**src/rtl/stream_demux_1to4.sv**
```systemverilog
// stream_demux_1to4
//   Registered 1-to-4 stream demultiplexer. One valid/ready input stream is
//   routed to one of four output channels. The route is chosen by in_sel on
//   the first beat of a packet and held until the in_last beat. Each output
//   owns a one-entry register buffer. Beats aimed at a disabled channel are
//   accepted and thrown away, and each dropped packet is counted.
// Ports
//   clk, rst             clock (rising edge), synchronous active-high reset
//   in_valid/in_ready    input handshake (in_ready is combinational)
//   in_data, in_last     input beat payload and end-of-packet flag
//   in_sel               destination channel, sampled on the first beat only
//   out_valid/out_ready  per-channel output handshake
//   out_data             channel k at [k*DATA_W +: DATA_W]
//   out_last             per-channel end-of-packet flag
//   busy                 high while inside a multi-beat packet
//   drop_cnt             saturating count of dropped packets
module stream_demux_1to4 #(
  parameter int         DATA_W = 8,
  parameter logic [3:0] CH_EN  = 4'hF
) (
  input  logic                clk,
  input  logic                rst,
  input  logic                in_valid,
  output logic                in_ready,
  input  logic [DATA_W-1:0]   in_data,
  input  logic                in_last,
  input  logic [1:0]          in_sel,
  output logic [3:0]          out_valid,
  input  logic [3:0]          out_ready,
  output logic [4*DATA_W-1:0] out_data,
  output logic [3:0]          out_last,
  output logic                busy,
  output logic [7:0]          drop_cnt
);

  typedef enum logic {IDLE = 1'b0, PASS = 1'b1} state_t;

  state_t     state;
  state_t     state_nxt;
  logic [1:0] sel_q;
  logic [1:0] tgt;
  logic       tgt_en;
  logic       acc;

  function automatic logic [7:0] sat_inc(input logic [7:0] c);
    return (c == 8'hFF) ? c : c + 8'd1;
  endfunction

  // Route is locked to sel_q for the remainder of a packet.
  assign tgt    = (state == PASS) ? sel_q : in_sel;
  assign tgt_en = CH_EN[tgt];

  // A disabled target always accepts; an enabled one accepts when its buffer
  // is empty or is being drained on this same edge.
  assign in_ready = !rst && (!tgt_en || !out_valid[tgt] || out_ready[tgt]);
  assign acc      = in_valid && in_ready;
  assign busy     = (state == PASS);

  always_comb begin
    state_nxt = state;
    case (state)
      IDLE:    if (acc && !in_last) state_nxt = PASS;
      PASS:    if (acc && in_last)  state_nxt = IDLE;
      default: state_nxt = IDLE;
    endcase
  end

  // Control registers: FSM, locked route, drop counter.
  always_ff @(posedge clk) begin
    if (rst) begin
      state    <= IDLE;
      sel_q    <= 2'd0;
      drop_cnt <= 8'd0;
    end else begin
      state <= state_nxt;
      if (state == IDLE && acc && !in_last)
        sel_q <= in_sel;
      if (acc && in_last && !tgt_en)
        drop_cnt <= sat_inc(drop_cnt);
    end
  end

  // Output buffers: load has priority over drain, so a simultaneous
  // drain+load keeps the buffer valid with the new beat.
  always_ff @(posedge clk) begin
    if (rst) begin
      out_valid <= 4'b0000;
      out_last  <= 4'b0000;
      out_data  <= '0;
    end else begin
      for (int k = 0; k < 4; k++) begin
        if (acc && tgt_en && (tgt == 2'(k))) begin
          out_valid[k]                  <= 1'b1;
          out_last[k]                   <= in_last;
          out_data[k*DATA_W +: DATA_W]  <= in_data;
        end else if (out_valid[k] && out_ready[k]) begin
          out_valid[k] <= 1'b0;
        end
      end
    end
  end

endmodule

```
**config.mk**
```make
export PLATFORM = asap7
export DESIGN_NAME = stream_demux_1to4
export DESIGN_NICKNAME = d
export VERILOG_FILES = /design/src/rtl/stream_demux_1to4.sv
export SDC_FILE = /design/constraint.sdc
export NUM_CORES = 1
export LEC_CHECK = 0
export BUFFER_PORTS_ARGS = -buffer_cell BUFx4_ASAP7_75t_R
export CAP_MARGIN = 20
export CORE_MARGIN = 1
export CORE_UTILIZATION = 45
export CORNER = TC
export CTS_BUF_LIST = BUFx8_ASAP7_75t_R
export CTS_CLUSTER_DIAMETER = 40
export CTS_CLUSTER_SIZE = 40
export DETAILED_ROUTE_END_ITERATION = 10
export PLACE_DENSITY_LB_ADDON = 0.1
export SYNTH_ARGS = -nofsm -noshare
export SYNTH_HDL_FRONTEND = slang
export SYNTH_SLANG_ARGS = --single-unit
```
**constraint.sdc**
```tcl
# times in ps, capacitances in fF
create_clock -name clk -period 280 [get_ports clk]
set_input_delay 0 -clock clk [delete_from_list [all_inputs] [get_ports clk]]
set_output_delay 0 -clock clk [all_outputs]
set_load 1 [all_outputs]
```
==> flow_summary.toml, run 1 <==
[status]
status = "complete, no violations"

[drt]
wirelength_microns = 591
via_per_inst = 5.852
ant_nets = 0
wire_per_inst_microns = 1.589
drtPass1Iterations = 2
first_iter_violations = 40
drc = 0
num_vias = 2177

[logic_synthesis]
synth_cell_types = 26
yosysTopAreaCell = "DFFHQNx1"
synth.yosys.seq_area_share = 0.4279
async_reset_ff_frac = 0
synth_top_area_share = 0.4279
synthTopCellsByCount = "52 x INVx1, 43 x DFFHQNx1, 20 x NAND2x1, 20 x OR3x1"
synth_flop_cell = "DFFHQNx1"
synth_area_leaders = "DFFHQNx1 43%, INVx1 7.8%, OA211x2 7.2%, OAI21x1 7.2%, NAND2x1 6.0%"
netlist_area_sq_um = 29.31
netlist_instances = 236
syn_area_per_cell_sq_um = 0.1242
yosysMostFrequentCell = "INVx1"
synth-seq-cells = 43
ys_warn_count = 1

[job]
drv.max_cap_violation_count = 0

[global_routing]
grt_overflow = 0
grt_pass1_wl_microns = 955
gr-usage-all-layers = 0.07404
grt_max_degree = 23
grt_pass1_vias = 2073

[placement]
hpwl_microns = 435.2
pre_cts_slack_ps = 16.96
dpl_cell_area_sq_um = 35.91
gp_congestion = 0.5554
numPortBuffers = 59

[sta]
fin_worst_skew_ps = 2.759
fin_crit_ps = 272.0
worst_hold_slack_ps = 0.1105
setup_viol = 0
drv_slew = 0
max_slew_margin = 0.6741
rsz0062_at_grt = "false"
fmax_mhz = 3677
setup_slack_ps = 8.016
finalSetupTns_ps = 0
hold_viol_final = 0
finalCritPeriodShare = 0.9714
worstMarginPinSlew_ps = 104.3

[clock_network]
cts_tree = "built"
cts.sinks = 43
cts_root_buffer = "BUFx8"
clock_latency_ps = 49
cts_buffers = 5
clockBufferDepth = 2
clk_pin_slew_worst_paths_ps = 19
h-tree-depth = 2

[worst_setup_path]
endpoint_kind = "output pin"
crit_path_start_kind = "register"
crit_path_frequent_cell = "OA21x2"
cp_num_buf_inv = 2
worstPathArrival_ps = 272
worstSetupPathType = "reg -> out"
crit_fanout = 8
cp_slowest_cell = "DFFHQNx2"
slowest_delay_ps = 77
crit_chain = "INVx6 > AND2x4 > OA21x2 > OA21x2 > NOR2x2 > AND2x2 > BUFx4f"
crit_family = "flip-flops"
critPathRequiredTime_ps = 280

[layout]
n_antenna_cell = 0
layout-drive-gt1-share = 0.4172
fillers = 369
final_nets = 331
final_area_sq_um = 38.68
syn2layout_area_growth_pct = 31.99

[hold_path]
hp-class = "in -> reg"

[die]
design.core.area_sq_um = 62.58
row_count = 29
initial_core_util = 0.4683
die_h_microns = 10.07
die_area_sq_um = 101.4
ios = 68
die_x_microns = 10.07

[power_and_ir_drop]
irDropWorstVdd_uv = 3139
p_leak_nw = 39.90
power_density_nw_per_um2 = 10730
worst min-delay path: cells and delay by family:
kind	cells	cell delay, ps
AO/OA/AOI/OAI	1	10
buffers and inverters	3	54
through the flow:
stage / utilization / std cells / power, mW
finish: 0.6181 / 372 / 0.4152
global route: 0.6181 / 372 / 0.4271
CTS: 0.6165 / 371 / 0.4177
detailed placement: 0.5739 / 346 / 0.2749
global placement: 0.5739 / 346 / 0.2748
floorplan: - / 243 / 0.2515
state kept, by name, summed over array words and instances, names as in the netlist:
name       cells
sel_q          2
out_data      32
busy           1
out_valid      4
out_last       4
placed cells by master (no fill, tap or decap), types with 3 or more instances in the layout:
| master | n |
|---|---|
| AND2x2 | 3 |
| AND3x1 | 4 |
| BUFx2 | 13 |
| BUFx3 | 10 |
| BUFx4 | 58 |
| BUFx8 | 6 |
| DFFHQNx1 | 42 |
| INVx1 | 52 |
| NAND2x1 | 19 |
| NOR2x1 | 5 |
| NOR2x2 | 3 |
| OA211x2 | 18 |
| OA21x2 | 7 |
| OAI21x1 | 18 |
| OR2x2 | 3 |
| OR3x1 | 20 |
| OR4x1 | 6 |
| TIELOx1 | 8 |
routing by layer:
| metal | GRT usage | part of all wire | vias to the layer above | wire length (microns) |
|---|---|---|---|---|
| M1 | - | - | 891 | - |
| M2 | 0.1770 | 0.42 | 1118 | 250 |
| M3 | 0.1235 | 0.42 | 127 | 247 |
| M4 | 0.03204 | 0.10 | 41 | 59 |
| M5 | 0.03381 | 0.056 | 0 | 33 |
| M6 | 0 | 0 | 0 | 0 |
| M7 | 0 | 0 | - | 0 |
worst paths after layout:
path,start,end,slack [ps],depth (start not counted)
worst max-delay path,busy,in_ready,8,7
worst min-delay path,in_data[5],out_data[21],0.1,4
worst max register to register,busy,busy,9,7
worst min register to register,out_data[20],out_data[20],63,2
power by group:
part | switching (mW) | internal, mW | leakage, nW
logic | 0.0326 | 0.0384 | 28.7
registers | 0.00653 | 0.195 | 9.57
clock network | 0.0655 | 0.0768 | 1.66
what timing repair did:
item | CTS | global route
resized for setup | 3 | 1
setup buffers | 4 | 1
endpoints found under the hold margin | 39 | 0
hold buffers | 13 | 0
pin swaps | 5 | 3
setup endpoints to repair | 1 | 1
layout make-up:
type                       instances  area [sq um]  share of cell area
timing repair buffer              83         8.004              0.2069
inverter                          53         2.391             0.06182
tie                                8        0.3499            0.009046
clock inverter                     2        0.1895            0.004900
multi-input combinational        119         12.45              0.3219
clock buffer                       6         1.050             0.02714
tap                               58         1.691             0.04372
sequential                        43         12.55              0.3245
cells by family (layout without fill, tap and decap cells):
| kind of cell | after synthesis | count (layout) | synth area share |
|---|---|---|---|
| and+or+nand+nor | 70 | 70 | 0.2254 |
| buffers and inverters | 73 | 144 | 0.1498 |
| other | 1 | 8 | 0.001493 |
| DFF | 43 | 43 | 0.4279 |
| AOI/OAI and AO/OA | 49 | 49 | 0.1955 |
(Power assumes the default switching activity.)
==> run 2: changes to the inputs <==
Settings changed: SETUP_SLACK_MARGIN from default to 10.0, SLEW_MARGIN from default to 40.
==> run 2 against run 1 <==
  * Sequential power about the same
  * Final area grew 1.1%
  * Sequential share of layout area shrank 0.36 points
  * Critical endpoint is now busy
  * Largest cell class is now multi-input combinational cells
==> flow_summary.toml, run 2 (synthesis gave the netlist of run 1 again) <==
[clock_network]
clock_latency_ps = 49
h-tree-depth = 2
cts_tree = "built"
clk_pin_slew_worst_paths_ps = 18
cts.sinks = 43
clockBufferDepth = 2
cts_buffers = 5
cts_root_buffer = "BUFx8"

[placement]
numPortBuffers = 59
gp_congestion = 0.5554
dp_cells = 346
pre_cts_slack_ps = 16.96
hpwl_microns = 435.2

[global_routing]
grt_pass1_wl_microns = 949
grt_max_degree = 23
grt_pass1_vias = 2062
gr-usage-all-layers = 0.07361
grt_overflow = 0

[layout]
layout_commonest_cell = "BUFx4"
final_cell_mix = "58 x BUFx4, 52 x INVx1, 42 x DFFHQNx1"
syn2layout_area_growth_pct = 33.48
n_antenna_cell = 0
top_register = "out_data"
layout-drive-gt1-share = 0.4268
final_nets = 331
largest_reg_flops = 32
stdcell_count = 372
reg_top3 = "out_data x32, out_last x4, out_valid x4"
utilization = 0.6251

[worst_setup_path]
slowest_delay_ps = 73
worstSetupPathType = "reg -> reg"
endpoint_kind = "register"
cp_num_buf_inv = 2
worstPathArrival_ps = 315
crit_path_frequent_cell = "OA21x2"
timing.rr.end = "busy"
rr_worst_depth = 7
critPathRequiredTime_ps = 325
rrSetupSlack_ps = 10
crit_fanout = 8
cp_slowest_cell = "DFFHQNx2"
crit_path_start_kind = "register"
crit_chain = "INVx6 > AND2x4 > OA21x2 > OA21x2 > BUFx3 > OR4x1 > OA211x2"
crit_family = "compound AO/OA/AOI/OAI gates"
rr_startpoint = "busy"

[drt]
drc = 0
first_iter_violations = 36
via_per_inst = 5.766
wl_m4_microns = 57
wirelength_microns = 589
dr_wl_m3_microns = 250
ant_nets = 0
wire_per_inst_microns = 1.583
num_vias = 2145
drtPass1Iterations = 3
drt-m2-wl_microns = 249

[sta]
fin_worst_skew_ps = 2.681
finalCritPeriodShare = 0.9642
rsz0062_at_grt = "true"
drv_slew = 0
fin_crit_ps = 270.0
worst_hold_slack_ps = 0.3257
worstMarginPinSlew_ps = 104.4
setup_viol = 0
hold_viol_final = 0
max_slew_margin = 0.6738
setup_slack_ps = 10.03
fmax_mhz = 3704
finalSetupTns_ps = 0

[die]
die_x_microns = 10.07
initial_core_util = 0.4683
die_area_sq_um = 101.4
ios = 68
design.core.area_sq_um = 62.58
die_h_microns = 10.07
row_count = 29

[power_and_ir_drop]
sw_frac_of_total = 0.2524
power_frac_clock = 0.341
seqPwrFrac = 0.484
p_sw_mw = 0.1054
pwr-share-comb = 0.175
irDropWorstVdd_uv = 3138
p_leak_nw = 40.78
power_density_nw_per_um2 = 10670
p_int_mw = 0.3121

[hold_path]
worstHoldEndpoint = "out_data[21]"
hold_depth = 4
hold_start = "in_data[5]"
hp-class = "in -> reg"

[job]
drv.max_cap_violation_count = 0

[status]
status = "complete, no violations"
run 2: worst max-delay path by stage:
stage / to / from / slack [ps] / cells after the start
finish: busy / busy / 10 / 7
global route: out_data[12] / busy / 4 / 8
CTS: in_ready / busy / 11 / 7
detailed placement: out_data[27] / busy / 17 / 6
global placement: out_data[25] / busy / 18 / 6
floorplan: out_valid[1] / busy / 25 / 8
run 2: routing by layer:
metal  global-route usage  share of wire  up-vias
M1                      -              -      891
M2                 0.1770           0.42     1103
M3                 0.1220           0.42      113
M4                0.03163          0.097       38
M5                0.03381          0.054        0
M6                      0              0        0
M7                      0              0        -
run 2: worst register-to-register path: cells and delay by family, from the launching register on:
| kind | cells | stage delay [ps] |
|---|---|---|
| AOI/OAI and AO/OA | 3 | 92 |
| buffers and inverters | 2 | 42 |
| DFF | 1 | 73 |
| and+or+nand+nor | 2 | 60 |
run 2: area by class of cell:
type	instances	area [sq um]
clock buffers	6	1.050
multi-input cells	119	12.68
flip-flops and latches	43	12.55
repair buffers	83	8.209
clock inverters	2	0.1895
tie cells	8	0.3499
well taps	58	1.691
inverters	53	2.391
fillers	362	23.46
run 2: repair_timing:
| action | 4_1_cts | 5_1_grt |
|---|---|---|
| setup buffers | 4 | 1 |
| setup endpoints to repair | 1 | 14 |
| pin swaps | 6 | 5 |
| hold buffers | 13 | 0 |
| hold endpoints to repair | 39 | 0 |
| resized for setup | 6 | 7 |
run 2: power groups by stage:
| stage | Clock (mW) | Combinational, mW | Sequential (mW) |
|---|---|---|---|
| CTS | 0.144 | 0.0715 | 0.202 |
| floorplan | 0 | 0.0438 | 0.208 |
| finish | 0.142 | 0.0730 | 0.202 |
| detailed placement | 0 | 0.0665 | 0.208 |
| global route | 0.150 | 0.0767 | 0.202 |
| global placement | 0 | 0.0663 | 0.208 |
run 2: metrics by stage:
stage               power, mW  instance area (sq um)
CTS                    0.4182                  38.68
global placement       0.2748                  35.91
floorplan              0.2515                  29.61
global route           0.4292                  39.12
detailed placement     0.2749                  35.91
finish                 0.4175                  39.12
==> run 3: changes to the inputs <==
Settings changed: MAX_ROUTING_LAYER from default to M5.
==> run 3 against run 2 <==
  * Routed wire length rose by 2.0%
  * Combinational power rose by 2%
  * Clock power fell by 8%
  * Sequential power barely moved
  * First-iteration DRC count fell by 2.8%
  * Final area rose by 0.22%
  * Global-route usage rose by 2.0 points
  * Via count rose by 2.7%
  * Total power fell by 2.7%
  * Critical path depth rose by 1
  * Register-to-register slack got worse by 6 ps
  * Largest cell class unchanged
==> flow_summary.toml, run 3 (synthesis gave the netlist of run 1 again) <==
[status]
status = "complete, no violations"

[drt]
wire_per_inst_microns = 1.598
drt-m2-wl_microns = 243
wl_m4_microns = 62
top_layer = "M5"
first_iter_violations = 35
drc = 0
drtPass1Iterations = 3
num_vias = 2203
ant_nets = 0
wirelength_microns = 601
via_per_inst = 5.859
dr_wl_m3_microns = 258

[global_routing]
gr-usage-all-layers = 0.09368
grt_overflow = 0
grt_pass1_vias = 2055
grt_pass1_wl_microns = 932
grt_max_degree = 23

[layout]
top_register = "out_data"
largest_reg_flops = 32
n_antenna_cell = 0
layout-drive-gt1-share = 0.4277
final_area_sq_um = 39.21
utilization = 0.6265
syn2layout_area_growth_pct = 33.78
final_cell_mix = "58 x BUFx4, 52 x INVx1, 42 x DFFHQNx1"
reg_top3 = "out_data x32, out_last x4, out_valid x4"
stdcell_count = 376
layout_commonest_cell = "BUFx4"
final_nets = 335

[sta]
rsz0062_at_grt = "true"
hold_viol_final = 0
finalSetupTns_ps = 0
setup_viol = 0
worstMarginPinSlew_ps = 100.1
fin_crit_ps = 275.9
finalCritPeriodShare = 0.9854
max_slew_margin = 0.6873
drv_slew = 0
fmax_mhz = 3624
fin_worst_skew_ps = 2.368

[power_and_ir_drop]
p_leak_nw = 40.94
power_frac_clock = 0.319
seqPwrFrac = 0.498
p_int_mw = 0.3019
p_sw_mw = 0.1044
pwr-share-comb = 0.183
irDropWorstVdd_uv = 3576
power_density_nw_per_um2 = 10360
sw_frac_of_total = 0.2569

[clock_network]
cts_root_buffer = "BUFx8"
cts.sinks = 43
clk_pin_slew_worst_paths_ps = 18
h-tree-depth = 2
clockBufferDepth = 2
clock_latency_ps = 48
cts_tree = "built"
cts_buffers = 5

[worst_setup_path]
crit_fanout = 19
critPathRequiredTime_ps = 317
worstPathArrival_ps = 313
worstSetupPathType = "reg -> reg"
crit_path_start_kind = "register"
endpoint_kind = "register"

[die]
initial_core_util = 0.4683
design.core.area_sq_um = 62.58
row_count = 29
die_area_sq_um = 101.4
die_h_microns = 10.07
die_x_microns = 10.07
ios = 68

[placement]
gp_congestion = 0.5482
dp_cells = 346
numPortBuffers = 59
hpwl_microns = 431.2
dpl_cell_area_sq_um = 35.91

[job]
drv.max_cap_violation_count = 0

[hold_path]
hp-class = "in -> reg"
-- run 3: cell types whose count changed in the layout (fill, tap and decap cells not counted), sizes merged --
cell	previous run	this run
BUF	89	92
INV	55	56
-- run 3: worst max-delay path: stages (launching register included) --
cell and delay (ps):
DFFHQNx2 77, INVx6 20, NAND2x2 15, BUFx3 22
AND2x4 19, OR4x1 35, BUFx6f 27, NAND2x1 15
OA211x2 27
-- run 3: area by class of cell --
type                    count  area, sq um
clock buffers               5       0.8748
clock inverters             3       0.2333
fillers                   378        23.37
inverters                  53        2.391
multi-input cells         119        12.57
flip-flops and latches     43        12.55
well taps                  58        1.691
tie cells                   8       0.3499
repair buffers             87        8.544
-- run 3: per-layer routing --
metal | vias to the layer above | GRT usage
M7 | - | -
M6 | 0 | -
M5 | 0 | 0.03254
M4 | 40 | 0.03041
M3 | 133 | 0.1245
M2 | 1131 | 0.1683
M1 | 899 | -
-- run 3: metrics by stage --
stage | hold WS (ps) | power (mW) | setup WS [ps]
floorplan | 9.319 | 0.2515 | 24.84
global placement | 38.25 | 0.2748 | 19.15
detailed placement | 38.28 | 0.2749 | 18.26
CTS | 0.8020 | 0.4046 | 10.35
global route | 0.2696 | 0.4180 | 0.4704
finish | 1.299 | 0.4063 | 4.093
-- run 3: power by group through the flow --
stage | Sequential [mW] | Clock (mW) | Combinational, mW
2_1_floorplan | 0.208 | 0 | 0.0438
3_3_place_gp | 0.208 | 0 | 0.0663
3_5_place_dp | 0.208 | 0 | 0.0665
4_1_cts | 0.202 | 0.131 | 0.0711
5_1_grt | 0.202 | 0.138 | 0.0782
6_report | 0.202 | 0.130 | 0.0745
-- run 3: worst paths after layout --
check	startpoint	to	slack (ps)	cells after the start
worst max-delay path	busy	out_last[0]	4	8
worst min-delay path	in_data[5]	out_data[29]	1	4
worst max register to register	busy	out_last[0]	4	8
worst min register to register	out_data[26]	out_data[26]	63	2
-- run 3: timing repair --
action | in CTS | in global routing
cloned | 0 | 1
hold buffers | 13 | 0
gates resized for setup | 5 | 6
pin swaps | 6 | 6
endpoints found under the hold margin | 39 | 0
setup buffers | 4 | 4
setup endpoints to repair | 1 | 12
